### config.mk
export PLATFORM = ihp-sg13g2
export DESIGN_NAME = btn_events
export DESIGN_NICKNAME = d
export VERILOG_FILES = /design/src/rtl/btn_events.sv
export SDC_FILE = /design/constraint.sdc
export NUM_CORES = 1
export LEC_CHECK = 0
export BUFFER_PORTS_ARGS = -buffer_cell sg13g2_buf_1
export CAP_MARGIN = 20
export CORE_ASPECT_RATIO = 1.75
export CORE_MARGIN = 20
export CORE_UTILIZATION = 56
export CTS_BUF_LIST = sg13g2_buf_8 sg13g2_buf_16
export CTS_CLUSTER_DIAMETER = 200
export DETAILED_ROUTE_END_ITERATION = 8
export PLACE_DENSITY = 0.86
export SLEW_MARGIN = 40
export SYNTH_ARGS = -nofsm -noshare
export SYNTH_HDL_FRONTEND = slang
export SYNTH_SLANG_ARGS = --single-unit
### constraint.sdc
create_clock -name clk -period 1.4 [get_ports clk]
set_input_delay 0.42 -clock clk [delete_from_list [all_inputs] [get_ports clk]]
set_output_delay 0.42 -clock clk [all_outputs]
set_load 0.05 [all_outputs]
### src/rtl/btn_events.sv
// btn_events: per-button synchroniser, debouncer and press/release/long-press classifier.
// Define BTN_AUTOREPEAT_EN to emit repeating press pulses while a button is held past the long-press time.
module btn_events #(
    parameter int NUM_BTN         = 3,
    parameter int DEBOUNCE_CYCLES = 1_000_000,
    parameter int LONG_CYCLES     = 100_000_000,
    parameter int REPEAT_CYCLES   = 25_000_000
) (
    input  logic               clk,
    input  logic               rst,
    input  logic [NUM_BTN-1:0] btn_raw,
    output logic [NUM_BTN-1:0] btn_level,
    output logic [NUM_BTN-1:0] press_pulse,
    output logic [NUM_BTN-1:0] release_pulse,
    output logic [NUM_BTN-1:0] long_pulse
);

    localparam int DB_W = $clog2(DEBOUNCE_CYCLES);
`ifdef BTN_AUTOREPEAT_EN
    localparam int HOLD_MAX = (LONG_CYCLES > REPEAT_CYCLES) ? LONG_CYCLES : REPEAT_CYCLES;
`else
    localparam int HOLD_MAX = LONG_CYCLES;
`endif
    localparam int HOLD_W = $clog2(HOLD_MAX);

    localparam logic [DB_W-1:0]   DB_LAST   = DB_W'(DEBOUNCE_CYCLES - 1);
    localparam logic [HOLD_W-1:0] LONG_LAST = HOLD_W'(LONG_CYCLES - 1);
`ifdef BTN_AUTOREPEAT_EN
    localparam logic [HOLD_W-1:0] REP_LAST  = HOLD_W'(REPEAT_CYCLES - 1);
`endif

    if (DEBOUNCE_CYCLES < 2 || LONG_CYCLES <= DEBOUNCE_CYCLES || REPEAT_CYCLES < 1) begin : g_bad_params
        $error("btn_events: illegal timing parameters");
    end

    typedef enum logic [1:0] {
        ST_RELEASED,
        ST_HELD,
        ST_LONG
    } st_t;

    logic [NUM_BTN-1:0] s1;
    logic [NUM_BTN-1:0] s2;

    always_ff @(posedge clk) begin
        if (!rst) begin
            s1 <= '0;
            s2 <= '0;
        end else begin
            s1 <= btn_raw;
            s2 <= s1;
        end
    end

    for (genvar i = 0; i < NUM_BTN; i++) begin : g_ch
        logic [DB_W-1:0]   db_cnt;
        logic              level_q;
        logic              flip;
        logic              rise;
        logic              fall;
        st_t               st;
        st_t               st_nxt;
        logic [HOLD_W-1:0] hold_cnt;
        logic [HOLD_W-1:0] hold_nxt;
        logic              press_q;
        logic              release_q;
        logic              long_q;
        logic              press_nxt;
        logic              release_nxt;
        logic              long_nxt;

        // The level flips on the edge where the disagreement has lasted DEBOUNCE_CYCLES cycles.
        assign flip = (s2[i] != level_q) && (db_cnt == DB_LAST);
        assign rise = flip & s2[i];
        assign fall = flip & ~s2[i];

        always_ff @(posedge clk) begin
            if (!rst) begin
                db_cnt  <= '0;
                level_q <= 1'b0;
            end else if (s2[i] == level_q || flip) begin
                db_cnt <= '0;
                if (flip) begin
                    level_q <= s2[i];
                end
            end else begin
                db_cnt <= db_cnt + DB_W'(1);
            end
        end

        always_comb begin
            st_nxt      = st;
            hold_nxt    = hold_cnt;
            press_nxt   = 1'b0;
            release_nxt = 1'b0;
            long_nxt    = 1'b0;
            case (st)
                ST_RELEASED: begin
                    if (rise) begin
                        st_nxt    = ST_HELD;
                        press_nxt = 1'b1;
                        hold_nxt  = '0;
                    end
                end
                ST_HELD: begin
                    if (fall) begin
                        st_nxt      = ST_RELEASED;
                        release_nxt = 1'b1;
                    end else if (hold_cnt == LONG_LAST) begin
                        st_nxt   = ST_LONG;
                        long_nxt = 1'b1;
                        hold_nxt = '0;
                    end else begin
                        hold_nxt = hold_cnt + HOLD_W'(1);
                    end
                end
                ST_LONG: begin
                    // A release wins over a repeat expiry landing on the same cycle.
                    if (fall) begin
                        st_nxt      = ST_RELEASED;
                        release_nxt = 1'b1;
                    end
`ifdef BTN_AUTOREPEAT_EN
                    else if (hold_cnt == REP_LAST) begin
                        press_nxt = 1'b1;
                        hold_nxt  = '0;
                    end else begin
                        hold_nxt = hold_cnt + HOLD_W'(1);
                    end
`endif
                end
                default: begin
                    st_nxt = ST_RELEASED;
                end
            endcase
        end

        always_ff @(posedge clk) begin
            if (!rst) begin
                st        <= ST_RELEASED;
                hold_cnt  <= '0;
                press_q   <= 1'b0;
                release_q <= 1'b0;
                long_q    <= 1'b0;
            end else begin
                st        <= st_nxt;
                hold_cnt  <= hold_nxt;
                press_q   <= press_nxt;
                release_q <= release_nxt;
                long_q    <= long_nxt;
            end
        end

        assign btn_level[i]     = level_q;
        assign press_pulse[i]   = press_q;
        assign release_pulse[i] = release_q;
        assign long_pulse[i]    = long_q;
    end

endmodule

==> metrics.md, run 1 <==
| Metric | Value |
|---|---|
| Status | finished with violations |
| Failing checks | max-fanout violations, negative setup slack |
| Post-route ant nets | 0 |
| Synth Area per Inst | approximately 16 um2 |
| Antenna diode count | 0 |
| CTS buffer count | 49 |
| Worst R2R Setup Slack | -0.17 ns |
| Die H | 268 um |
| Total number of vias | 8,861 |
| Mux contribution to synthesized area | less than 1% |
| Setup TNS | -4.13 ns |
| CTS tree | built |
| Most frequent cells in the layout | 192 x buf_1, 165 x tiehi, 152 x dfrbpq_1, 97 x nor2_1, 69 x nand3_1 |
| DRC | 0 |
| GR Util Metal3 | 9.98% |
| HPWL after DPL | 21,100 um |
| Pwr Density | 542 nW/um2 |
| CTS sink cnt | roughly 170 |
| Post-synth top area share | 48.8% |
| Vias per cell | 6.16 |
| Width of the chip | 170 um |
| Die Area | 45,500 um2 |
| Gr usage total | 8.95% |
| Final hold viol count | 0 |
| Share of cells above drive strength 1 | 16.1% |
| Setup WS post-layout | -0.168 ns |
| Initial antenna violation count | 0 |
| Core Util, Final | 73.7% |
| Yosys warns | 1 |
| Largest family of logic cells by synthesized area | simple AND/OR/NAND/NOR gates |
| Compound-Gate Fraction of Synth Area | 8.51% |
| Starting Density | between 50% and 60% |
| Boundary Pins | 17 |
| Worst-Skew Late Latency | 0.38 ns |
| Yosys reg bits | 165 |
| Well Taps | 0 |
| Port buffer count | 16 |
| Leak | 0.621 uW |
| Final min period | between 1.5 and 2 ns |
| Drt pass-1 iters | 5 |
| Critical Path AT | roughly 1.8 ns |
| Area Growth Syn to Fin | 28.5% |
| Max-fanout violation count | 1 |
| Vias in the first global route | 7,749 |
| Mean routed wirelength per cell | 23.4 um |
| Nets | about 1,400 |
| Hold buffer count at cts | 0 |
| Simple-Gate Fraction of Synth Area | 29.7% |
| Grt Metal2 use | 27.2% |
| Core Area | 28,900 um2 |
| Pins Over Slew Limit | 0 |
| Number of DRC markers in iteration 0 | a little over 700 |
| Max Cap Violations | 0 |
| Clk_skew | 0.0162 ns |
| Yosys top cell by area | dfrbpq_1 |
| Xor/xnor share of the synthesized area | around 6.2% |
| Most common cell after layout, fill and taps aside | buf_1 |
| Crit Path Category | flip-flop to flip-flop |
| Metal4 usage | 0.619% |
| Register area share after synthesis | 48.8% |
| Total routed wirelength | 33,600 um |
| Peak supply drop | 16.1 mV |
| Worst-path fanout max | 8 |
| Dominant cells by area after synthesis | dfrbpq_1 49%, nor2_1 5.0%, nand4_1 3.9% |
| Multi-input logic area | slightly below 8000 um2 |
| CTS Root Cell | buf_8 |
| Rel. slew slack | between 80% and 90% |
| Post-Syn Area | 16,600 um2 |
| RePlAce Congestion | 0.476 |
| Setup Viol. Count Final | 63 |
| Clock-pin slew on the worst setup and hold paths | 0.03 ns |
| Hold Crit Class | primary input to flip-flop |
| FP Rows | 59 |
| Fill count | about 1,200 |
| Post-route clock period utilization | 112% |
| Kind of end point of the critical path | flip-flop |
| Synth cell types | 35 |
| Worst Tran Pin Value | around 0.26 ns |
| Pin count of the biggest net entering global routing | 17 |
| Cell count after synthesis | 1,040 |
| F_max | 0.638 GHz |
| GRT overflow | 0 |
| Clock tree buffer depth | 3 |
| GR peak layer | Metal2 |
| RSZ-0062 raised after global routing | yes |
| FF/Latch Area | 8110 um2 |
| CP required | 1.65 ns |
| H-Tree Depth | 5 |
| CP startpoint kind | flip-flop |
| First-pass GRT wire length | 48,500 um |
[cell usage after synthesis]
| cell | instances |
|---|---|
| nor2b_1 | 19 |
| buf_1 | 64 |
| nor4_1 | 16 |
| nand2b_1 | 20 |
| tiehi | 1 |
| nand3_1 | 69 |
| nor2_2 | 1 |
| buf_2 | 20 |
| or4_1 | 7 |
| nand3b_1 | 13 |
| a21oi_2 | 1 |
| a21o_1 | 15 |
| nor3_1 | 20 |
| and2_1 | 34 |
| nand2_1 | 71 |
| xnor2_1 | 29 |
| or3_1 | 23 |
| a221oi_1 | 2 |
| o21ai_1 | 57 |
| xor2_1 | 42 |
| dfrbpq_1 | 165 |
| nand2_2 | 2 |
| nor2_1 | 115 |
| nor3_2 | 2 |
| mux2_1 | 5 |
| and3_1 | 15 |
| and4_1 | 25 |
| inv_1 | 38 |
| buf_4 | 2 |
| a22oi_1 | 3 |
| buf_8 | 6 |
| or2_1 | 8 |
| nand4_1 | 59 |
| nor4_2 | 2 |
| a21oi_1 | 69 |
[where the power goes]
part / internal (uW) / switching [uW]
clock network: 3400 / 1580
registers: 6400 / 3.75
logic: 42.3 / 124
total: 9840 / 1700
[cell type report]
class,count,share of cell area (%)
repair buffers,273,11.2
flip-flops and latches,165,38.1
clock inverters,5,0.128
inverters,38,0.971
clock buffers,49,7.06
tie cells,165,5.62
multi-input cells,744,36.9
[stage by stage]
step           setup slack, ns  area, um2  hold WS [ns]  power [uW]  std cells
2_1_floorplan           0.0108      17800         0.249        6550       1204
3_3_place_gp           -0.0305      18600         0.250        6590       1312
3_5_place_dp           -0.0958      18600         0.252        6590       1312
4_1_cts               0.000372      20400         0.176       11500       1396
5_1_grt                 -0.279      21300         0.155       11800       1439
6_report                -0.168      21300         0.193       11500       1439
[layer usage]
layer / vias up / wire [um]
Metal5: - / 41
Metal4: 9 / 3450
Metal3: 523 / 10500
Metal2: 3978 / 19700
Metal1: 4351 / -
[worst max-delay path, stage by stage, from the launching register on]
cell and delay, ns:
dfrbpq_1 0.20, nand4_1 0.24, nor4_2 0.23, buf_2 0.16, nand3_1 0.12, buf_1 0.11, nor4_2 0.08, nand2b_2 0.15
buf_8 0.11, a21oi_2 0.03
[final timing paths]
check / start / endpoint / depth (start not counted)
worst max-delay path: g_ch[1].db_cnt[1] / g_ch[1].hold_cnt[4] / 9
worst min-delay path: btn_raw[1] / s1[1] / 2
worst max register to register: g_ch[1].db_cnt[1] / g_ch[1].hold_cnt[4] / 9
worst min register to register: s1[0] / s2[0] / 1
[repair_timing]
item                       4_1_cts  5_1_grt
setup endpoints to repair       82      130
pin swaps                       20      104
resized for setup               26      121
setup buffers                   31       53
[kinds of logic (layout without fill, tap and decap cells)]
kind of cell	Yosys count	in the layout
simple gates	521	521
mux	5	5
flops	165	165
compound gates	147	147
buf+inv	130	365
other cells	1	165
xor+xnor	71	71
[registers in the layout (all words and copies together), names as in the netlist]
name            cells
g_ch.release_q      3
g_ch.long_q         3
s2                  3
g_ch.press_q        3
s1                  3
g_ch.hold_cnt      81
g_ch.st             6
g_ch.level_q        3
g_ch.db_cnt        60
No activity file was read; power rests on OpenSTA's default activity.
==> inputs of run 2 (changes only) <==
Settings changed: SETUP_SLACK_MARGIN set to 0.02.
==> metrics.md, run 2 (same netlist as run 1, synthesis figures left out) <==
| Metric | Value |
|---|---|
| Status | finished with violations |
| Failing checks | max-fanout violations, negative setup slack |
| Cells after DPL | 1,312 (unchanged) |
| Max stage delay on crit path | 0.24 ns (about the same) |
| FP Rows | 59 (unchanged) |
| Clock tree buffer depth | 3 (unchanged) |
| Max Cap Violations | 0 (unchanged) |
| Most common cell after layout, fill and taps aside | buf_1 |
| Pin count of the biggest net entering global routing | 17 (unchanged) |
| Max-fanout violation count | 1 (unchanged) |
| First-pass GRT wire length | 48,100 um (-0.82%) |
| Setup WS post-layout | -0.126 ns (+0.0424 ns) |
| F_max | 0.656 GHz (+2.8%) |
| H-Tree Depth | 5 (unchanged) |
| Worst Tran Pin Value | 0.325 ns (+0.0677 ns) |
| CP startpoint kind | flip-flop |
| Hold Path Cell Cnt | 2 (unchanged) |
| Port buffer count | 16 (unchanged) |
| RePlAce Congestion | 0.480 (+0.99%) |
| Hold_sp | btn_raw[1] |
| RSZ-0062 raised after global routing | yes |
| Pins Over Slew Limit | 0 (unchanged) |
| Most frequent cells in the layout | 195 x buf_1, 165 x tiehi, 141 x dfrbpq_1, 106 x nor2_1, 69 x nand3_1 |
| Fill count | 1,157 (-3.3%) |
| Worst R2R Setup Slack | -0.13 ns (+0.04 ns) |
| CTS Root Cell | buf_8 |
| HPWL after DPL | 20,900 um (-0.56%) |
| Post-route ant nets | 0 (unchanged) |
| Share of cells above drive strength 1 | 16.1% (unchanged) |
| Layout Cells excl Fill | 1,439 (unchanged) |
| Antenna diode count | 0 (unchanged) |
| Rel. slew slack | 87.0% (-2.7 points) |
| Post-route clock period utilization | 109% (-3.0 points) |
| Final min period | 1.53 ns (-0.0424 ns) |
| Worst-path fanout max | 8 (unchanged) |
| CP Cell Sequence | nand2b_2, or4_1, o21ai_1, buf_1, and3_2, buf_8, nand3b_1, a21oi_1 |
| GRT overflow | 0 (unchanged) |
| Number of DRC markers in iteration 0 | 663 (-8.3%) |
| Die Area | 45,500 um2 (unchanged) |
| Hold Crit Class | primary input to flip-flop |
| Nets | 1,441 (unchanged) |
| CTS sink cnt | 165 (unchanged) |
| Critical Path AT | 1.76 ns (-0.06 ns) |
| Fin Hold WS | 0.205 ns (+0.0120 ns) |
| Hold Crit Endpoint | s1[1] |
| Vias in the first global route | 7,903 (+2.0%) |
| Boundary Pins | 17 (unchanged) |
| Total routed wirelength | 32,900 um (-2.0%) |
| Well Taps | 0 (unchanged) |
| Drt pass-1 iters | 5 (unchanged) |
| Setup TNS | -2.82 ns (+1.31 ns) |
| Width of the chip | 170 um (unchanged) |
| Pwr Density | 541 nW/um2 (-0.19%) |
| Gr usage total | 8.81% (-0.14 points) |
| Final hold viol count | 0 (unchanged) |
| Clock-pin slew on the worst setup and hold paths | 0.03 ns (about the same) |
| Vias per cell | 6.17 (+0.24%) |
| CTS buffer count | 49 (unchanged) |
| Critical R2R Capture | g_ch[2].hold_cnt[3] |
| DRC | 0 (unchanged) |
| Placed Area | 18,500 um2 (-0.21%) |
| Peak supply drop | 8.54 mV (-47%) |
| Area Growth Syn to Fin | 28.7% |
| Kind of end point of the critical path | flip-flop |
| CP required | 1.63 ns (-0.02 ns) |
| Most flops, register | g_ch.hold_cnt |
| Starting Density | 57.3% (unchanged) |
| Clk_skew | 0.00816 ns (-0.00805 ns) |
| Core Area | 28,900 um2 (unchanged) |
| Max reg flops | 81 (unchanged) |
| Top flop regs | g_ch.hold_cnt (81), g_ch.db_cnt (60), g_ch.st (6) |
| Origin of the critical flop-to-flop path | g_ch[2].db_cnt[6] |
| Die H | 268 um (unchanged) |
| Total number of vias | 8,882 (+0.24%) |
| Finished Cell Area | 21,300 um2 (+0.11%) |
| Mean routed wirelength per cell | 22.9 um (-2.0%) |
| Hold buffer count at cts | 0 (unchanged) |
| Worst-Skew Late Latency | 0.37 ns (about the same) |
| Leak | 0.625 uW (+0.57%) |
| CTS tree | built |
| CP max stage cell | o21ai_1 |
| Reg2Reg Depth | 8 (-1) |
| Initial antenna violation count | 0 (unchanged) |
| Crit Path Category | flip-flop to flip-flop |
| Setup Viol. Count Final | 47 (-25%) |
[run 2: cell types whose count changed in the layout (fill, tap and decap cells not counted), moves of 3 or more]
cell,previous run,this run
dfrbpq_1,152,141
dfrbpq_2,13,24
buf_2,57,48
nor2_1,97,106
nor2_2,19,10
a21oi_1,46,51
a21oi_2,24,19
buf_4,9,13
buf_1,192,195
[run 2: per-layer routing]
metal,vias to the layer above,routed length [um],track usage [%]
Metal2,3976,18800,26.4
Metal3,553,10700,10.4
Metal5,-,22,0
Metal1,4349,-,-
Metal4,4,3500,0.295
[run 2: through the flow]
step | utilization [%] | worst slack [ns] | power (uW)
after CTS | 70.3 | 0.00586 | 11500
after global routing | 73.8 | -0.195 | 11800
final | 73.8 | -0.126 | 11500
after detailed placement | 64.1 | -0.0791 | 6580
after global placement | 64.1 | -0.0565 | 6580
after floorplan | - | 0.0117 | 6550
[run 2: layout make-up]
cell class | count | area [um2] | share of cell area (%)
clock inverters | 5 | 27.2 | 0.128
tie cells | 165 | 1200 | 5.62
repair buffers | 273 | 2440 | 11.4
flip-flops and latches | 165 | 8130 | 38.1
inverters | 38 | 207 | 0.970
clock buffers | 49 | 1500 | 7.05
multi-input cells | 744 | 7820 | 36.7
[run 2: power breakdown]
group	internal, uW	switching (uW)	total, uW
logic	39.9	120	160
registers	6400	4.00	6400
clock network	3400	1570	4970
total	9840	1700	11500
[run 2: worst max-delay path: cells and delay by family, from the launching register on]
family | cells | cell delay [ns]
DFF | 1 | 0.19
and+or+nand+nor | 4 | 0.63
buffers and inverters | 2 | 0.24
AOI/OAI and AO/OA | 2 | 0.33
[run 2: worst max-delay path by stage]
stage	cells past startpoint	start	to	slack, ns
6_report	8	g_ch[2].db_cnt[6]	g_ch[2].hold_cnt[3]	-0.13
3_3_place_gp	8	g_ch[0].db_cnt[10]	g_ch[0].hold_cnt[1]	-0.06
5_1_grt	8	g_ch[2].db_cnt[6]	g_ch[2].hold_cnt[12]	-0.19
3_5_place_dp	8	g_ch[0].db_cnt[10]	g_ch[0].hold_cnt[1]	-0.08
4_1_cts	7	g_ch[2].db_cnt[6]	g_ch[2].hold_cnt[17]	0.006
2_1_floorplan	8	g_ch[1].hold_cnt[9]	g_ch[1].hold_cnt[24]	0.01
[run 2: repair_timing]
action	CTS	global route
resized for setup	22	134
setup buffers	21	53
setup endpoints to repair	78	112
pin swaps	25	86
==> inputs of run 3 (changes only) <==
Settings changed: ABC_AREA set to 1, PLACE_DENSITY 0.86 to 0.87.
==> metrics.md, run 3 <==
| Metric | Value |
|---|---|
| Boundary Pins | 17 (unchanged) |
| Fill count | 617 (-47%) |
| Top flop regs | g_ch.hold_cnt (81), g_ch.db_cnt (60), g_ch.st (6) |
| Power Total | 11,900 uW (+3.1%) |
| Pwr Density | 505 nW/um2 (-6.7%) |
| Register area share after synthesis | 53.6% (+4.9 points) |
| F_max | 0.495 GHz (-25%) |
| CP Cell Sequence | nand3_1, nor2b_2, nand2_2, nor2b_2, nand3_1, nor4_2, nand2_2, nor2_2, nand3_1, o21ai_1, a21oi_1 |
| Leak | 0.405 uW (-35%) |
| Reg2Reg Depth | 11 (+3) |
| Hold buffer count at cts | 0 (unchanged) |
| Cell count after synthesis | 1,015 (-2.4%) |
| Mean routed wirelength per cell | 32.9 um (+44%) |
| Critical Path AT | 2.25 ns (+0.49 ns) |
| Most common cell after layout, fill and taps aside | buf_1 |
| Pin count of the biggest net entering global routing | 17 (unchanged) |
| GR Util Metal3 | 15.1% (+4.7 points) |
| Worst-path fanout max | 4 (-4) |
| Drt pass-1 iters | 5 (unchanged) |
| Port buffer count | 16 (unchanged) |
| Yosys warns | 1 (unchanged) |
| Final hold viol count | 0 (unchanged) |
| Most used cell, CP | nand3_1 |
| Worst-Skew Late Latency | 0.39 ns (+0.02 ns) |
| Yosys top cell by area | dfrbpq_1 |
| Gr usage total | 14.5% (+5.7 points) |
| Nets | 1,690 (+17%) |
| Post-synth top area share | 53.6% (+4.9 points) |
| Synth top cells by count | 165 x dfrbpq_1, 157 x nor2_1, 151 x inv_1 |
| First-pass GRT wire length | 68,300 um (+42%) |
| Failing checks | max-fanout violations, negative setup slack |
| Setup WS post-layout | -0.621 ns (-0.496 ns) |
| Peak supply drop | 8.91 mV (+4.3%) |
| Vias per cell | 6.63 (+7.5%) |
| CTS sink cnt | 165 (unchanged) |
| Sw frac | 17.1% (+2.4 points) |
| Kind of end point of the critical path | flip-flop |
| Critical R2R Capture | g_ch[1].hold_cnt[25] |
| Final min period | 2.02 ns (+0.496 ns) |
| GR peak layer | Metal2 |
| Die Area | 42,100 um2 (-7.4%) |
| Clock-pin slew on the worst setup and hold paths | 0.03 ns (about the same) |
| RSZ-0062 raised after global routing | yes |
| Antenna diode count | 0 (unchanged) |
| Clk_skew | 0.0211 ns (+0.0129 ns) |
| Dominant cells by area after synthesis | dfrbpq_1 54%, nor2_1 7.6%, nor3_1 6.6% |
| Metal4 usage | 5.15% (+4.9 points) |
| Status | finished with violations |
| CTS Root Cell | buf_8 |
| Count leader, synth | dfrbpq_1 |
| Vias in the first global route | 9,733 (+23%) |
| Starting Density | 57.5% (+0.14 points) |
| Grt Metal2 use | 41.2% (+15 points) |
| CP startpoint kind | flip-flop |
| HPWL after DPL | 20,800 um (-0.57%) |
| Pins Over Slew Limit | 0 (unchanged) |
| Max reg flops | 81 (unchanged) |
| Max stage delay on crit path | 0.22 ns (-0.02 ns) |
| Origin of the critical flop-to-flop path | g_ch[1].hold_cnt[0] |
| Critical Path Start | g_ch[1].hold_cnt[0] |
| Total number of vias | 11,200 (+26%) |
| Synth Area per Inst | 14.8 um2 (-6.8%) |
| CP max stage cell | nor4_2 |
| CP required | 1.63 ns (about the same) |
| Crit Path Category | flip-flop to flip-flop |
| Max Cap Violations | 0 (unchanged) |
| Rel. slew slack | 89.2% (+2.1 points) |
| H-Tree Depth | 5 (unchanged) |
| Number of DRC markers in iteration 0 | 1,306 (+97%) |
| Crit path to | g_ch[1].hold_cnt[25] |
| Setup Viol. Count Final | 122 (+160%) |
| Share of cells above drive strength 1 | 32.1% (+16 points) |
| Sequential group share of total power | 53.8% (-1.7 points) |
| FP Rows | 56 (-5.1%) |
| Worst R2R Setup Slack | -0.62 ns (-0.50 ns) |
| Yosys reg bits | 165 (unchanged) |
| Width of the chip | 164 um (-3.6%) |
| Total routed wirelength | 55,600 um (+69%) |
| GRT overflow | 0 (unchanged) |
| Comb pwr share | 1.8% (+0.4 points) |
| Clock tree buffer depth | 3 (unchanged) |
| CTS tree | built |
| Pre-CTS WS | -0.232 ns (-0.153 ns) |
| Fin Hold WS | 0.184 ns (-0.0213 ns) |
| Well Taps | 0 (unchanged) |
| Most frequent cells in the layout | 365 x buf_1, 165 x tiehi, 136 x dfrbpq_1, 125 x inv_1, 88 x nor2_1 |
| Most flops, register | g_ch.hold_cnt |
| Area Growth Syn to Fin | 56.4% |
| Clk pwr share | 44.4% (+1.3 points) |
| FF/Latch Area | 8140 um2 (+0.11%) |
| Post-route clock period utilization | 144% (+35 points) |
| Die H | 257 um (-4.0%) |
| NetSw | 2040 uW (+20%) |
| Initial antenna violation count | 0 (unchanged) |
| Setup TNS | -40.03 ns (-37.22 ns) |
| Worst Tran Pin Value | 0.272 ns (-0.0532 ns) |
| Hold Crit Class | primary input to flip-flop |
| Internal power | 9850 uW (+0.18%) |
| Multi-input logic area | 7070 um2 (-9.6%) |
| Max-fanout violation count | 1 (unchanged) |
| RePlAce Congestion | 0.483 (+0.65%) |
| Core Area | 26,200 um2 (-9.3%) |
| Synth cell types | 32 (-8.6%) |
| Post-route ant nets | 0 (unchanged) |
| DRC | 0 (unchanged) |
| Post-Syn Area | 15,100 um2 (-9.1%) |
| CTS buffer count | 49 (unchanged) |
| Primary FF master, synth | dfrbpq_1 |
## run 3: changes by cell type in the layout (fill, tap and decap cells not counted), sizes merged, moves of 39 or more
| cell | before | now |
|---|---|---|
| xor2 | 42 | 3 |
| nor2 | 116 | 171 |
| nand2 | 73 | 141 |
| nor3 | 22 | 120 |
| inv | 43 | 163 |
| buf | 322 | 539 |
## run 3: cell families (layout without fill, tap and decap cells)
family,after synthesis,in the layout,synth area share [%]
other,1,165,0.0482
AOI/OAI and AO/OA,90,90,5.69
DFF,165,165,53.6
buffers and inverters,190,702,7.47
xor gates and xnor gates,5,5,0.482
and+or+nand+nor,564,564,32.7
## run 3: power by group through the flow
stage	Sequential (uW)	Combinational, uW	Clock (uW)
floorplan	6450	91.2	0
global placement	6450	129	0
detailed placement	6450	130	0
CTS	6400	145	5010
global route	6400	230	5440
finish	6400	216	5280
## run 3: worst min path at each step
stage | start | endpoint | slack [ns] | cells past startpoint
5_1_grt | btn_raw[2] | s1[2] | 0.16 | 3
2_1_floorplan | s1[0] | s2[0] | 0.24 | 2
6_report | btn_raw[1] | s1[1] | 0.18 | 3
4_1_cts | btn_raw[1] | s1[1] | 0.16 | 3
3_5_place_dp | s1[0] | s2[0] | 0.26 | 2
3_3_place_gp | s1[1] | s2[1] | 0.25 | 2
## run 3: final cells by class
class                           count  share of cell area [%]
Inverter                          155                    4.36
Clock buffer                       49                    6.38
Sequential cell                   165                    34.5
Multi-Input combinational cell    659                    30.0
Clock inverter                      8                   0.185
Tie cell                          165                    5.08
Timing Repair Buffer              490                    19.5
## run 3: metrics by stage
step | utilization [%] | std cells | instance area [um2]
floorplan | - | 1179 | 16700
global placement | 70.8 | 1448 | 18600
detailed placement | 70.8 | 1448 | 18600
global route | 89.9 | 1691 | 23600
finish | 89.9 | 1691 | 23600
CTS | 84.3 | 1665 | 22100
## run 3: layer usage
metal   wire, um  part of all wire [%]
Metal5        62                  0.11
Metal4     12500                    22
Metal3     17200                    31
Metal2     25900                    47
## run 3: critical path, delay by kind of cell, from the launching register on
family	cells	cell delay, ns
flops	1	0.20
simple gates	9	1.33
compound gates	2	0.32
## run 3: timing repair
| action | CTS | global route |
|---|---|---|
| endpoints found under the setup margin | 105 | 156 |
| gates resized for setup | 168 | 259 |
| setup buffers | 182 | 115 |
| pin swaps | 96 | 139 |
